===== src/rtl/alu_exec_if.sv =====
// Handshake bundle between execute control, the execute ALU and writeback/branch logic.
// The master side issues operand triples and consumes results; the slave side is the ALU.
interface alu_exec_if #(
  parameter int word_width   = 32,
  parameter int alu_op_width = 4
) ();
  logic                    in_valid;
  logic                    in_ready;
  logic [word_width-1:0]   alu_a;
  logic [word_width-1:0]   alu_b;
  logic [alu_op_width-1:0] alu_op;
  logic                    out_valid;
  logic                    out_ready;
  logic [word_width-1:0]   result;
  logic                    zero;

  modport master (
    output in_valid, alu_a, alu_b, alu_op, out_ready,
    input  in_ready, out_valid, result, zero
  );

  modport slave (
    input  in_valid, alu_a, alu_b, alu_op, out_ready,
    output in_ready, out_valid, result, zero
  );
endinterface


===== src/rtl/alu_exec.sv =====
// Execute-stage ALU: single-cycle add/sub/compare/logic, 1-bit-per-cycle serial shifter,
// result held in an output register under a valid/ready handshake.
module alu_exec #(
  parameter int word_width   = 32,
  parameter int alu_op_width = 4,
  parameter int shamt_width  = 5
) (
  input  logic       clk,
  input  logic       rst_n,
  input  logic       flush,
  alu_exec_if.slave  bus
);

  typedef enum logic [1:0] {IDLE, SHIFT, DONE} state_t;
  typedef enum logic [1:0] {SH_LL, SH_RL, SH_RA} shkind_t;

  state_t                  state;
  logic [shamt_width-1:0]  cnt;
  logic                    out_valid_r;
  logic [word_width-1:0]   result_r;
  logic                    zero_r;

  logic [word_width-1:0]   sh_val;
  shkind_t                 sh_kind;

  logic [2:0]              op_f3;
  logic                    op_alt;
  logic [shamt_width-1:0]  shamt;
  logic                    is_shift;
  logic                    in_ready_c;
  logic                    accept;
  logic [word_width-1:0]   comb_res;
  logic [word_width-1:0]   next_sh;

  // Single-cycle operations; a shift reaching here has shamt 0 and passes alu_a through.
  function automatic logic [word_width-1:0] alu_comb(
    input logic [word_width-1:0] a,
    input logic [word_width-1:0] b,
    input logic [2:0]            f3,
    input logic                  alt
  );
    logic signed [word_width-1:0] sa;
    logic signed [word_width-1:0] sb;
    logic [word_width-1:0]        r;
    sa = signed'(a);
    sb = signed'(b);
    case (f3)
      3'b000:  r = alt ? (a - b) : (a + b);
      3'b010:  r = {{(word_width-1){1'b0}}, (sa < sb)};
      3'b011:  r = {{(word_width-1){1'b0}}, (a < b)};
      3'b100:  r = a ^ b;
      3'b110:  r = a | b;
      3'b111:  r = a & b;
      default: r = a;
    endcase
    return r;
  endfunction

  function automatic logic [word_width-1:0] shift_step(
    input logic [word_width-1:0] v,
    input shkind_t               kind
  );
    logic [word_width-1:0] r;
    case (kind)
      SH_LL:   r = {v[word_width-2:0], 1'b0};
      SH_RA:   r = {v[word_width-1], v[word_width-1:1]};
      default: r = {1'b0, v[word_width-1:1]};
    endcase
    return r;
  endfunction

  assign op_f3      = bus.alu_op[alu_op_width-1 -: 3];
  assign op_alt     = bus.alu_op[0];
  assign shamt      = bus.alu_b[shamt_width-1:0];
  assign is_shift   = (op_f3 == 3'b001) || (op_f3 == 3'b101);
  assign in_ready_c = (state == IDLE) || ((state == DONE) && bus.out_ready);
  assign accept     = bus.in_valid && in_ready_c && !flush;

  always_comb begin
    comb_res = alu_comb(bus.alu_a, bus.alu_b, op_f3, op_alt);
    next_sh  = shift_step(sh_val, sh_kind);
  end

  // Control and result register: IDLE/DONE accept, SHIFT countdown, flush and handshake.
  always_ff @(posedge clk or negedge rst_n) begin
    if (!rst_n) begin
      state       <= IDLE;
      cnt         <= '0;
      out_valid_r <= 1'b0;
      result_r    <= '0;
      zero_r      <= 1'b0;
    end else if (flush) begin
      state       <= IDLE;
      cnt         <= '0;
      out_valid_r <= 1'b0;
    end else begin
      case (state)
        IDLE, DONE: begin
          if (accept) begin
            if (is_shift && (shamt != '0)) begin
              state       <= SHIFT;
              cnt         <= shamt;
              out_valid_r <= 1'b0;
            end else begin
              state       <= DONE;
              result_r    <= comb_res;
              zero_r      <= (comb_res == '0);
              out_valid_r <= 1'b1;
            end
          end else if ((state == DONE) && bus.out_ready) begin
            state       <= IDLE;
            out_valid_r <= 1'b0;
          end
        end
        SHIFT: begin
          cnt <= cnt - 1'b1;
          if (cnt == shamt_width'(1)) begin
            state       <= DONE;
            result_r    <= next_sh;
            zero_r      <= (next_sh == '0);
            out_valid_r <= 1'b1;
          end
        end
        default: begin
          state       <= IDLE;
          out_valid_r <= 1'b0;
        end
      endcase
    end
  end

  // Shifter datapath: loaded on accept, advanced one bit per SHIFT cycle; no reset needed.
  always_ff @(posedge clk) begin
    if (accept) begin
      sh_val  <= bus.alu_a;
      sh_kind <= (op_f3 == 3'b001) ? SH_LL : (op_alt ? SH_RA : SH_RL);
    end else if (state == SHIFT) begin
      sh_val  <= next_sh;
    end
  end

  assign bus.in_ready  = in_ready_c;
  assign bus.out_valid = out_valid_r;
  assign bus.result    = result_r;
  assign bus.zero      = zero_r;

endmodule

===== src/flat_wrapper.sv =====
// flat-port wrapper written by rule: the top's interface ports become plain ports
module alu_exec_flat 
#(
  parameter int word_width   = 32,
  parameter int alu_op_width = 4,
  parameter int shamt_width  = 5
)
  (clk, rst_n, flush, bus_in_valid, bus_alu_a, bus_alu_b, bus_alu_op, bus_out_ready, bus_in_ready, bus_out_valid, bus_result, bus_zero);
  alu_exec_if #(.word_width(word_width), .alu_op_width(alu_op_width)) bus_i ();
  input  logic clk;
  input  logic rst_n;
  input  logic flush;
  input wire logic [$bits(bus_i.in_valid)-1:0] bus_in_valid;
  input wire logic [$bits(bus_i.alu_a)-1:0] bus_alu_a;
  input wire logic [$bits(bus_i.alu_b)-1:0] bus_alu_b;
  input wire logic [$bits(bus_i.alu_op)-1:0] bus_alu_op;
  input wire logic [$bits(bus_i.out_ready)-1:0] bus_out_ready;
  output wire logic [$bits(bus_i.in_ready)-1:0] bus_in_ready;
  output wire logic [$bits(bus_i.out_valid)-1:0] bus_out_valid;
  output wire logic [$bits(bus_i.result)-1:0] bus_result;
  output wire logic [$bits(bus_i.zero)-1:0] bus_zero;
  assign bus_i.in_valid = bus_in_valid;
  assign bus_i.alu_a = bus_alu_a;
  assign bus_i.alu_b = bus_alu_b;
  assign bus_i.alu_op = bus_alu_op;
  assign bus_i.out_ready = bus_out_ready;
  assign bus_in_ready = bus_i.in_ready;
  assign bus_out_valid = bus_i.out_valid;
  assign bus_result = bus_i.result;
  assign bus_zero = bus_i.zero;
  alu_exec #(.word_width(word_width), .alu_op_width(alu_op_width), .shamt_width(shamt_width)) u_core (.clk(clk), .rst_n(rst_n), .flush(flush), .bus(bus_i));
endmodule

===== config.mk =====
export PLATFORM = asap7
export DESIGN_NAME = alu_exec_flat
export DESIGN_NICKNAME = d
export VERILOG_FILES = /design/src/rtl/alu_exec_if.sv /design/src/rtl/alu_exec.sv /design/src/flat_wrapper.sv
export SDC_FILE = /design/constraint.sdc
export NUM_CORES = 1
export LEC_CHECK = 0
export ABC_AREA = 1
export CAP_MARGIN = 0
export CORE_MARGIN = 3
export CORE_UTILIZATION = 45
export CORNER = WC
export CTS_CLUSTER_DIAMETER = 8
export DETAILED_ROUTE_END_ITERATION = 12
export DONT_BUFFER_PORTS = 1
export GPL_TIMING_DRIVEN = 0
export PLACE_DENSITY_LB_ADDON = 0.15
export SYNTH_ARGS = -nofsm -noshare
export SYNTH_HDL_FRONTEND = slang
export SYNTH_SLANG_ARGS = --single-unit

===== constraint.sdc =====
# times in ps, capacitances in fF
create_clock -name clk -period 1237 [get_ports clk]
set_input_delay 0 -clock clk [delete_from_list [all_inputs] [get_ports clk]]
set_output_delay 0 -clock clk [all_outputs]
set_load 2 [all_outputs]

==> impl_metrics.py, run 1 <==
metrics = {
    "yosys": {
        "synth-seq-area-share_pct": 14.3,
        "syn_area_per_cell_um2": 0.105,
        "yosys_most_used_dff": "DFFASRHQNx1",
        "synth_top_area_cell": "OAI21x1",
        "synth_seq_cells": 74,
        "synth_cell_types": 43,
        "ys_warn_count": 1,
        "synth_top_area_share_pct": 13.2,
        "ys_async_sr_fraction_pct": 54.1,
        "netlist_instances": 1665,
        "netlist_area_um2": 175,
        "ys_top_cells_by_area": "OAI21x1, NOR2x1, NAND2x1",
    },
    "critical_path": {
        "cpLargestDelayFamily": "buffers and inverters",
        "rrSetupSlack_ps": 674,
        "crit_required_ps": 1303,
        "endpoint_kind": "flop",
        "worstPathArrival_ps": 630,
        "worstReg2RegStart": "u_core.state[1]$_DFFE_PN0P_",
        "path_class": "flop to flop",
        "max_stage_delay_ps": 106,
        "cp_cell_sequence": "INVx1, NOR2x1, NOR2x1, AO21x1, INVx1, OA211x2, OAI22x1, BUFx2, BUFx2",
        "startpoint_type": "flop",
        "crit_path_top_delay_cell": "DFFASRHQNx1",
        "cp_max_fo": 7,
        "r2r_end": "u_core.cnt[4]$_DFFE_PN0P_",
        "critPathBufInv": 4,
        "rr_worst_depth": 9,
    },
    "run": {
        "max_cap_viol_count": 0,
    },
    "routing": {
        "wirelength_mm": 5.40,
        "vias": 15054,
        "routed_via_density": 7.66,
        "drt_first_iter_violations": 184,
        "antenna_left": 0,
        "dr.pass1.iters": 4,
        "drc": 0,
        "wl_per_cell_um": 2.75,
    },
    "floorplanning": {
        "die_h_um": 25.7,
        "die_width_um": 25.7,
        "io_pins": 108,
        "core-area_um2": 382,
        "die_area_um2": 661,
        "start_util_pct": 45.8,
        "rows": 72,
    },
    "timing": {
        "fmax_mhz": 1780,
        "setup_violations": 0,
        "maxSlewViolCount": 0,
        "timing.final.crit_share_pct": 45.5,
        "final.setup.tns_ps": 0,
        "max_slew_margin_pct": 51.0,
        "period_needed_ps": 563,
        "tightest_slew_ps": 157,
        "rsz0062_at_grt": "no",
        "hold_viol": 0,
        "holdWs_ps": 4.19,
        "clock_skew_ps": 6.93,
        "setup_slack_ps": 674,
    },
    "cells_and_area": {
        "ff_latch_area_um2": 25.1,
        "num-nets-final": 1888,
        "multiInputGateArea_um2": 132,
        "n_antenna_cell": 0,
        "postLayoutCoreUtil_pct": 49.8,
        "area_delta_synth_final_pct": 8.83,
        "drive_above_1_share_pct": 20.6,
        "n_fill_cell": 2314,
    },
    "clock_tree": {
        "tritoncts": "built",
        "cts_num_sinks": 74,
        "clk_latency_ps": 96,
        "clkSlewWorstSetupHoldPaths_ps": 38,
        "cts_made_buffers": 9,
        "htree_num_levels": 3,
        "cts-root-buf": "BUFx4",
        "cts_hold_buf": 99,
        "clk_path_buf_depth": 2,
        "cts_setup_buffers": 0,
    },
    "global_route": {
        "overflow": 0,
        "grtUsageTotal_pct": 9.48,
        "grt_max_degree": 41,
        "grtUsagem4_pct": 3.01,
        "grt_pass1_vias": 13418,
        "busiest_layer": "M2",
        "grt_pass1_wl_mm": 7.83,
        "use_m3_pct": 18.9,
        "use_m2_pct": 21.3,
    },
    "power": {
        "ir_drop_mv": 0.593,
        "leakage_nw": 1900,
        "p_per_area_nw_per_um2": 1650,
        "finalPower_uw": 314,
    },
    "placement": {
        "dp_hpwl_mm": 4.59,
        "numPortBuffers": 0,
        "gp_congestion": 0.617,
        "dp_slack_ps": 676,
    },
    "run_status": {
        "status": "finished clean",
    },
    "worst_hold_path": {
        "hold_class": "input pin to flop",
        "hold_end": "u_core.sh_val[14]$_DFFE_PP_",
        "hp-start": "bus_alu_a[14]",
        "holdPathStages": 5,
    },
}
cells in the mapped netlist (26+ instances only):
library cell,count
BUFx2,50
NAND2x1,208
DFFHQNx1,34
AND3x1,43
AO21x1,158
OAI21x1,198
DFFASRHQNx1,40
INVx1,236
NOR2x1,261
AOI21x1,140
AND2x2,52
XOR2x2,26
final cells by class:
| cell class | instances | area share [%] |
|---|---|---|
| clock inverters | 4 | 0.176 |
| flip-flops and latches | 74 | 13.2 |
| repair buffers | 100 | 3.91 |
| plain buffers | 73 | 3.63 |
| clock buffers | 12 | 0.927 |
| well taps | 144 | 2.21 |
| inverters | 247 | 5.78 |
| tie cells | 40 | 0.919 |
| multi-input cells | 1270 | 69.3 |
power by group:
group	internal (mW)	total, mW	switching [mW]
Sequential	0.0754	0.0885	0.0129
Combinational	0.0713	0.182	0.109
Clock	0.0231	0.0440	0.0208
worst reg2reg max path: stages (launching register included):
cell and delay, ps:
DFFASRHQNx1 106, INVx1 58, NOR2x1 78, NOR2x1 43, AO21x1 55, INVx1 46, OA211x2 70, OAI22x1 22
BUFx2 34, BUFx2 24
worst max-delay path by stage:
stage	endpoint	slack, ps	start	cells past startpoint
4_1_cts	u_core.bus.zero$_DFFE_PN0P_	673	u_core.state[1]$_DFFE_PN0P_	14
6_report	u_core.cnt[4]$_DFFE_PN0P_	674	u_core.state[1]$_DFFE_PN0P_	9
3_5_place_dp	u_core.bus.zero$_DFFE_PN0P_	676	bus_alu_b[3]	16
5_1_grt	u_core.cnt[4]$_DFFE_PN0P_	645	u_core.state[1]$_DFFE_PN0P_	9
2_1_floorplan	u_core.bus.zero$_DFFE_PN0P_	748	bus_alu_b[4]	17
3_3_place_gp	u_core.bus.zero$_DFFE_PN0P_	676	bus_alu_b[3]	16
cells by family after synthesis:
kind of cell | share of synthesized area, %
compound gates | 37.7
xor+xnor | 4.59
fa+ha+maj | 0.600
buf+inv | 10.2
flops | 14.3
other cells | 0.0250
simple gates | 32.5
per-stage QoR:
stage / cell area (um^2) / cells
2_1_floorplan: 177 / 1704
3_3_place_gp: 181 / 1848
3_5_place_dp: 181 / 1848
4_1_cts: 190 / 1963
5_1_grt: 190 / 1964
6_report: 190 / 1964
registers in the layout, indices dropped and copies added, names as in the netlist:
signal / cells
u_core.bus.result: 32
u_core.sh_val: 32
u_core.cnt: 5
u_core.sh_kind: 2
u_core.state: 2
u_core.bus.zero: 1
layer usage:
layer  routed length, um  vias up
M1                     -     5729
M2                  1940     8245
M3                  2520      960
M4                   709      120
M5                   224        0
M6                     0        0
M7                     0        -
cells in the final DEF, fill, tap and decap left out, drive strengths merged, types with 44 or more instances in the layout:
master / instances
NOR2: 267
BUF: 185
OAI21: 198
AND2: 54
AND3: 44
AOI21: 140
NAND2: 212
AO21: 158
INV: 251
Note: power is estimated with default switching activity, not from simulation.
==> run 2, diff against run 1 <==
--- a/config.mk
+++ b/config.mk
@@ -5,7 +5,7 @@
 export SDC_FILE = /design/constraint.sdc
 export NUM_CORES = 1
 export LEC_CHECK = 0
-export ABC_AREA = 1
+export ABC_AREA = 0
 export CAP_MARGIN = 0
 export CORE_MARGIN = 3
 export CORE_UTILIZATION = 45
==> constraint.sdc (replaced) <==
# times in ps, capacitances in fF
create_clock -name clk -period 467 [get_ports clk]
set_input_delay 0 -clock clk [delete_from_list [all_inputs] [get_ports clk]]
set_output_delay 0 -clock clk [all_outputs]
set_load 2 [all_outputs]
==> run 2 against run 1 <==
First-iteration DRC count is 56% higher. Global-route usage decreased by 0.18 points. The run now ends with setup timing unresolved. Sequential share of layout area is 0.76 points higher. Setup slack got worse by 880 ps. Register-to-register slack worse by 880 ps. Final area shrank 5.5%. Critical path type unchanged.
==> impl_metrics.py, run 2 <==
metrics = {
    "critical_path": {
        "cpMostUsedCell": "AND5x1",
        "crit_required_ps": 531,
        "r2r_end": "u_core.bus.zero$_DFFE_PN0P_",
        "worstPathArrival_ps": 742,
        "path_class": "flop to flop",
        "crit_path_top_delay_cell": "DFFASRHQNx1",
        "rr_worst_depth": 12,
        "startpoint_type": "flop",
        "max_stage_delay_ps": 90,
        "cp_max_fo": 3,
        "worstReg2RegStart": "u_core.state[1]$_DFFE_PN0P_",
        "rrSetupSlack_ps": -211,
        "cp_cell_sequence": "BUFx6f, NOR2x2, OR4x2, OA21x2, AOI21x1, AND5x1, AND5x1, AND4x1, AND5x1, AND5x1, AND5x1, AO21x2",
        "endpoint": "u_core.bus.zero$_DFFE_PN0P_",
        "startpoint": "u_core.state[1]$_DFFE_PN0P_",
        "endpoint_kind": "flop",
    },
    "power": {
        "leakage_nw": 2000,
        "ir_drop_mv": 1.52,
        "p_per_area_nw_per_um2": 4160,
    },
    "global_route": {
        "grt_max_degree": 41,
        "grtUsageTotal_pct": 9.30,
        "overflow": 0,
        "grt_pass1_vias": 12332,
        "grt_pass1_wl_mm": 7.24,
    },
    "cells_and_area": {
        "n_fill_cell": 1997,
        "area_delta_synth_final_pct": 13.8,
        "num-nets-final": 1649,
        "final_common_cell": "BUFx2",
        "n_antenna_cell": 0,
        "final_cell_count_no_fill": 1717,
        "drive_above_1_share_pct": 47.8,
        "layout_common_cells": "BUFx2, AO21x1, INVx1, AND2x2, OA21x2",
    },
    "floorplanning": {
        "die_width_um": 24.7,
        "die_h_um": 24.7,
        "io_pins": 108,
        "core-area_um2": 343,
        "rows": 68,
        "die_area_um2": 613,
        "start_util_pct": 46.1,
    },
    "placement": {
        "place_inst": 1566,
        "numPortBuffers": 0,
        "dp_hpwl_mm": 4.01,
        "gp_congestion": 0.599,
        "dp_slack_ps": -262,
    },
    "yosys": {
        "synth_comb_area_leader": "compound AO/OA/AOI/OAI gates",
        "ys_warn_count": 1,
        "synth_commonest_cells": "AO21x1, INVx1, AND2x2",
        "ys_top_cells_by_area": "DFFASRHQNx1, AO21x1, DFFHQNx1",
        "netlist_instances": 1391,
        "netlist_area_um2": 158,
        "syn_area_per_cell_um2": 0.114,
        "synth_top_area_share_pct": 9.59,
        "yosys_most_used_dff": "DFFASRHQNx1",
        "synth-simple-area-share_pct": 25.8,
        "ys_async_sr_fraction_pct": 54.1,
        "synthXorXnorAreaFrac_pct": 5.82,
        "synth_cell_types": 55,
        "synth_seq_cells": 74,
        "synthAdderAreaFrac_pct": 5.31,
        "synth_compound_area_share_pct": 37.3,
        "synthMostInstantiatedCell": "AO21x1",
        "synth-seq-area-share_pct": 15.9,
        "synth_top_area_cell": "DFFASRHQNx1",
    },
    "timing": {
        "maxSlewViolCount": 0,
        "hold_viol": 0,
        "period_needed_ps": 678,
        "max_slew_margin_pct": 48.1,
        "fmax_mhz": 1480,
        "clock_skew_ps": 7.23,
        "tightest_slew_ps": 166,
        "setup_violations": 11,
        "timing.final.crit_share_pct": 145,
        "setup_slack_ps": -211,
        "rsz0062_at_grt": "yes",
    },
    "run_status": {
        "status": "complete, but fails checks",
        "violations": "setup timing",
    },
    "clock_tree": {
        "cts-root-buf": "BUFx4",
        "tritoncts": "built",
        "clk_latency_ps": 95,
        "htree_num_levels": 3,
        "cts_num_sinks": 74,
        "clkSlewWorstSetupHoldPaths_ps": 35,
        "cts_made_buffers": 9,
        "clk_path_buf_depth": 2,
    },
    "routing": {
        "drc": 0,
        "wirelength_mm": 4.97,
        "vias": 14365,
        "wl_per_cell_um": 2.89,
        "routed_via_density": 8.37,
        "drt_first_iter_violations": 287,
        "dr.pass1.iters": 4,
        "antenna_left": 0,
    },
    "worst_hold_path": {
        "hold_class": "input pin to flop",
    },
    "run": {
        "max_cap_viol_count": 0,
    },
}
run 2: cell count changes after synthesis, sizes merged, moves of 28 or more:
cell,previous run,this run
OAI21,198,25
NOR2,267,43
BUF,73,114
OR2,5,63
OA211,18,66
INV,247,131
AND2,54,104
NAND2,212,61
AO32,4,32
AOI21,140,64
OA21,20,87
AND3,44,82
MAJ,8,64
run 2: what timing repair did:
action / in CTS / in global routing
pin swaps: 19 / 7
endpoints found under the setup margin: 29 / 37
gates cloned: 0 / 1
hold buffers: 105 / 0
hold endpoints to repair: 82 / 0
setup buffers: 18 / 12
run 2: how the worst min path moves through the flow:
stage          slack, ps  depth (start not counted)                           endpoint     startpoint
6_report               4                          5        u_core.sh_val[17]$_DFFE_PP_  bus_alu_a[17]
5_1_grt                2                          4         u_core.sh_val[1]$_DFFE_PP_   bus_alu_a[1]
4_1_cts              0.9                          5        u_core.sh_val[17]$_DFFE_PP_  bus_alu_a[17]
3_5_place_dp         -26                          0  u_core.bus.result[20]$_DFFE_PN0P_          rst_n
3_3_place_gp         -26                          0  u_core.bus.result[28]$_DFFE_PN0P_          rst_n
2_1_floorplan        -28                          0   u_core.bus.result[0]$_DFFE_PN0P_          rst_n
run 2: kinds of logic after synthesis:
group | count (synthesis)
other | 1
DFF | 74
buffers and inverters | 245
AOI/OAI and AO/OA | 509
adders and majority gates | 64
and+or+nand+nor | 441
xor gates and xnor gates | 57
run 2: cell type report:
cell class / instances / area (um^2) / area share [%]
Clock buffer: 14 / 1.68 / 0.932
Tap cell: 136 / 3.97 / 2.20
Timing Repair Buffer: 135 / 10.3 / 5.72
Multi-Input combinational cell: 1071 / 118 / 65.5
Sequential cell: 74 / 25.1 / 13.9
Clock inverter: 2 / 0.190 / 0.105
Inverter: 131 / 5.86 / 3.26
Tie cell: 40 / 1.75 / 0.972
Buffer: 114 / 13.2 / 7.36
run 2: critical path: cells and delay by family (launching register included):
kind	cells	cell delay, ps
AO/OA/AOI/OAI	3	98
AND/OR/NAND/NOR	8	425
buffers and inverters	1	33
flip-flops	1	90
run 2: layer usage:
metal	vias up	global-route usage (%)	part of all wire, %	routed length [um]
M1	5314	-	-	-
M2	7931	22.4	38	1880
M3	1013	17.9	46	2280
M4	101	2.42	13	640
M5	4	2.41	3.4	168
M6	2	0	0	0
M7	-	0	0.16	8
run 2: report_power, final:
group	switching, mW	total (mW)	internal (mW)	leakage [nW]
clock	0.0517	0.105	0.0532	32.6
combinational	0.216	0.423	0.205	1760
sequential	0.0272	0.221	0.193	206
run 2: stage by stage:
step                      total power [mW]  TNS (ps)  instance area, um^2  util [%]  hold slack [ps]
after detailed placement             0.621     -2376                  167      48.7            -26.2
after global placement               0.619     -2355                  167      48.7            -26.3
final                                0.749      -614                  180      52.5             4.11
after CTS                            0.742      -440                  178      52.0            0.925
after floorplan                      0.565      -933                  163         -            -28.2
after global routing                 0.775      -730                  180      52.5             1.79
==> run 3, diff against run 2 <==
--- a/config.mk
+++ b/config.mk
@@ -14,7 +14,7 @@
 export DETAILED_ROUTE_END_ITERATION = 12
 export DONT_BUFFER_PORTS = 1
 export GPL_TIMING_DRIVEN = 0
-export PLACE_DENSITY_LB_ADDON = 0.15
+export PLACE_DENSITY = 0.72
 export SYNTH_ARGS = -nofsm -noshare
 export SYNTH_HDL_FRONTEND = slang
 export SYNTH_SLANG_ARGS = --single-unit
==> run 3 against run 2 <==
The flow still finishes with violations (setup timing). Total power decreased by 2.1%. Largest power group unchanged. Via count decreased by 0.37%. Global-route usage decreased by 0.37 points. First-iteration DRC count increased by 66%. Hold slack got worse by 2.1 ps. Non-clock buffer count decreased by 2. Clock power decreased by 15%. Sequential power about the same. Cell count decreased by 0.12%. Core utilization decreased by 0.12 points. Register-to-register slack improved by 12 ps. Wire length decreased by 3.2%.
==> impl_metrics.py, run 3 (synthesized netlist as in run 2, its figures left out) <==
metrics = {
    "power": {
        "finalPower_uw": 733,
        "p_per_area_nw_per_um2": 4080,
        "leakage_nw": 1990,
        "ir_drop_mv": 1.47,
    },
    "clock_tree": {
        "cts-root-buf": "BUFx4",
        "cts_num_sinks": 74,
        "clkSlewWorstSetupHoldPaths_ps": 36,
        "htree_num_levels": 3,
        "clk_latency_ps": 93,
        "tritoncts": "built",
        "cts_made_buffers": 9,
        "clk_path_buf_depth": 2,
    },
    "global_route": {
        "overflow": 0,
        "busiest_layer": "M2",
        "grt_pass1_wl_mm": 7.02,
        "grt_max_degree": 41,
        "use_m2_pct": 20.5,
        "grtUsagem4_pct": 3.42,
        "grtUsageTotal_pct": 8.93,
        "use_m3_pct": 17.4,
        "grt_pass1_vias": 12412,
    },
    "placement": {
        "numPortBuffers": 0,
        "placed_cell_area_um2": 167,
        "dp_hpwl_mm": 3.87,
        "gp_congestion": 0.600,
    },
    "critical_path": {
        "worstReg2RegStart": "u_core.state[1]$_DFFE_PN0P_",
        "rrSetupSlack_ps": -198,
        "max_stage_delay_ps": 91,
        "cpMostUsedCell": "AND5x1",
        "crit_required_ps": 532,
        "worstPathArrival_ps": 730,
        "cp_cell_sequence": "BUFx6f, NOR2x2, OR4x1, OA21x2, AOI21x1, AND5x1, AND5x1, AND4x1, AND5x1, AND5x1, AND5x1, AO21x2",
        "startpoint": "u_core.state[1]$_DFFE_PN0P_",
        "path_class": "flop to flop",
        "startpoint_type": "flop",
        "crit_path_top_delay_cell": "DFFASRHQNx1",
        "cp_max_fo": 5,
        "endpoint_kind": "flop",
    },
    "run_status": {
        "status": "complete, but fails checks",
        "violations": "setup timing",
    },
    "timing": {
        "setup_slack_ps": -198,
        "setup_violations": 8,
        "max_slew_margin_pct": 52.4,
        "period_needed_ps": 665,
        "hold_viol": 0,
        "rsz0062_at_grt": "yes",
        "clock_skew_ps": 6.73,
        "tightest_slew_ps": 152,
        "fmax_mhz": 1500,
        "timing.final.crit_share_pct": 142,
        "final.setup.tns_ps": -414,
        "maxSlewViolCount": 0,
    },
    "cells_and_area": {
        "design_area_um2": 180,
        "postLayoutCoreUtil_pct": 52.3,
        "drive_above_1_share_pct": 47.7,
        "num-nets-final": 1647,
        "layout_common_cells": "BUFx2, AO21x1, INVx1, AND2x2, OA21x2",
        "final_common_cell": "BUFx2",
        "n_antenna_cell": 0,
        "area_delta_synth_final_pct": 13.5,
    },
    "routing": {
        "wirelength_mm": 4.81,
        "wirelength_m2_mm": 1.71,
        "drt_first_iter_violations": 476,
        "wl_m4_um": 752,
        "antenna_left": 0,
        "wl_per_cell_um": 2.80,
        "routed_via_density": 8.35,
        "vias": 14312,
        "wl_m3_mm": 2.20,
        "dr.pass1.iters": 4,
        "drc": 0,
    },
    "floorplanning": {
        "rows": 68,
        "die_area_um2": 613,
        "core-area_um2": 343,
        "die_h_um": 24.7,
        "start_util_pct": 46.1,
        "io_pins": 108,
        "die_width_um": 24.7,
    },
    "run": {
        "max_cap_viol_count": 0,
    },
    "worst_hold_path": {
        "hp-start": "bus_alu_a[10]",
        "hold_class": "input pin to flop",
    },
}
[run 3: per-layer routing]
metal,vias up,part of all wire (%)
M7,-,0
M6,0,0.042
M5,2,3.1
M4,109,16
M3,1162,46
M2,7730,35
M1,5309,-
[run 3: path summary, 6_finish.rpt]
kind                                                      to  cells after the start
max                              u_core.bus.zero$_DFFE_PN0P_                     12
min reg2reg                u_core.bus.result[16]$_DFFE_PN0P_                      1
max in group asynchronous          u_core.cnt[4]$_DFFE_PN0P_                      6
min                              u_core.sh_val[10]$_DFFE_PP_                      4
min in group asynchronous  u_core.bus.result[30]$_DFFE_PN0P_                      6
max reg2reg                      u_core.bus.zero$_DFFE_PN0P_                     12
[run 3: metrics by stage]
step / hold WS [ps] / cells / worst slack [ps]
2_1_floorplan: -28.2 / 1430 / -203
3_3_place_gp: -25.5 / 1566 / -255
3_5_place_dp: -25.9 / 1566 / -255
4_1_cts: 0.125 / 1698 / -195
5_1_grt: 1.09 / 1715 / -207
6_report: 2.05 / 1715 / -198
[run 3: power by group]
group	leakage [nW]	internal [mW]	total, mW	switching, mW
Sequential	206	0.193	0.220	0.0263
Combinational	1760	0.205	0.424	0.216
Clock	24.3	0.0398	0.0895	0.0497
[run 3: repair_timing]
item | 4_1_cts | 5_1_grt
pin swaps | 19 | 39
setup buffers | 17 | 16
gates cloned | 0 | 1
hold buffers | 99 | 0
endpoints found under the setup margin | 29 | 28
endpoints found under the hold margin | 82 | 0
[run 3: layout make-up]
class | count | area (um^2)
Buffer | 114 | 13.0
Multi-Input combinational cell | 1071 | 118
Clock buffer | 14 | 1.37
Inverter | 131 | 5.89
Sequential cell | 74 | 25.1
Timing Repair Buffer | 133 | 10.4
Tie cell | 40 | 1.75
Tap cell | 136 | 3.97
Clock inverter | 2 | 0.175
Fill cell | 1916 | 164
[run 3: critical path: cells and delay by family, from the launching register on]
kind / cells / cell delay [ps]
flops: 1 / 91
simple gates: 8 / 410
buf+inv: 1 / 35
compound gates: 3 / 99
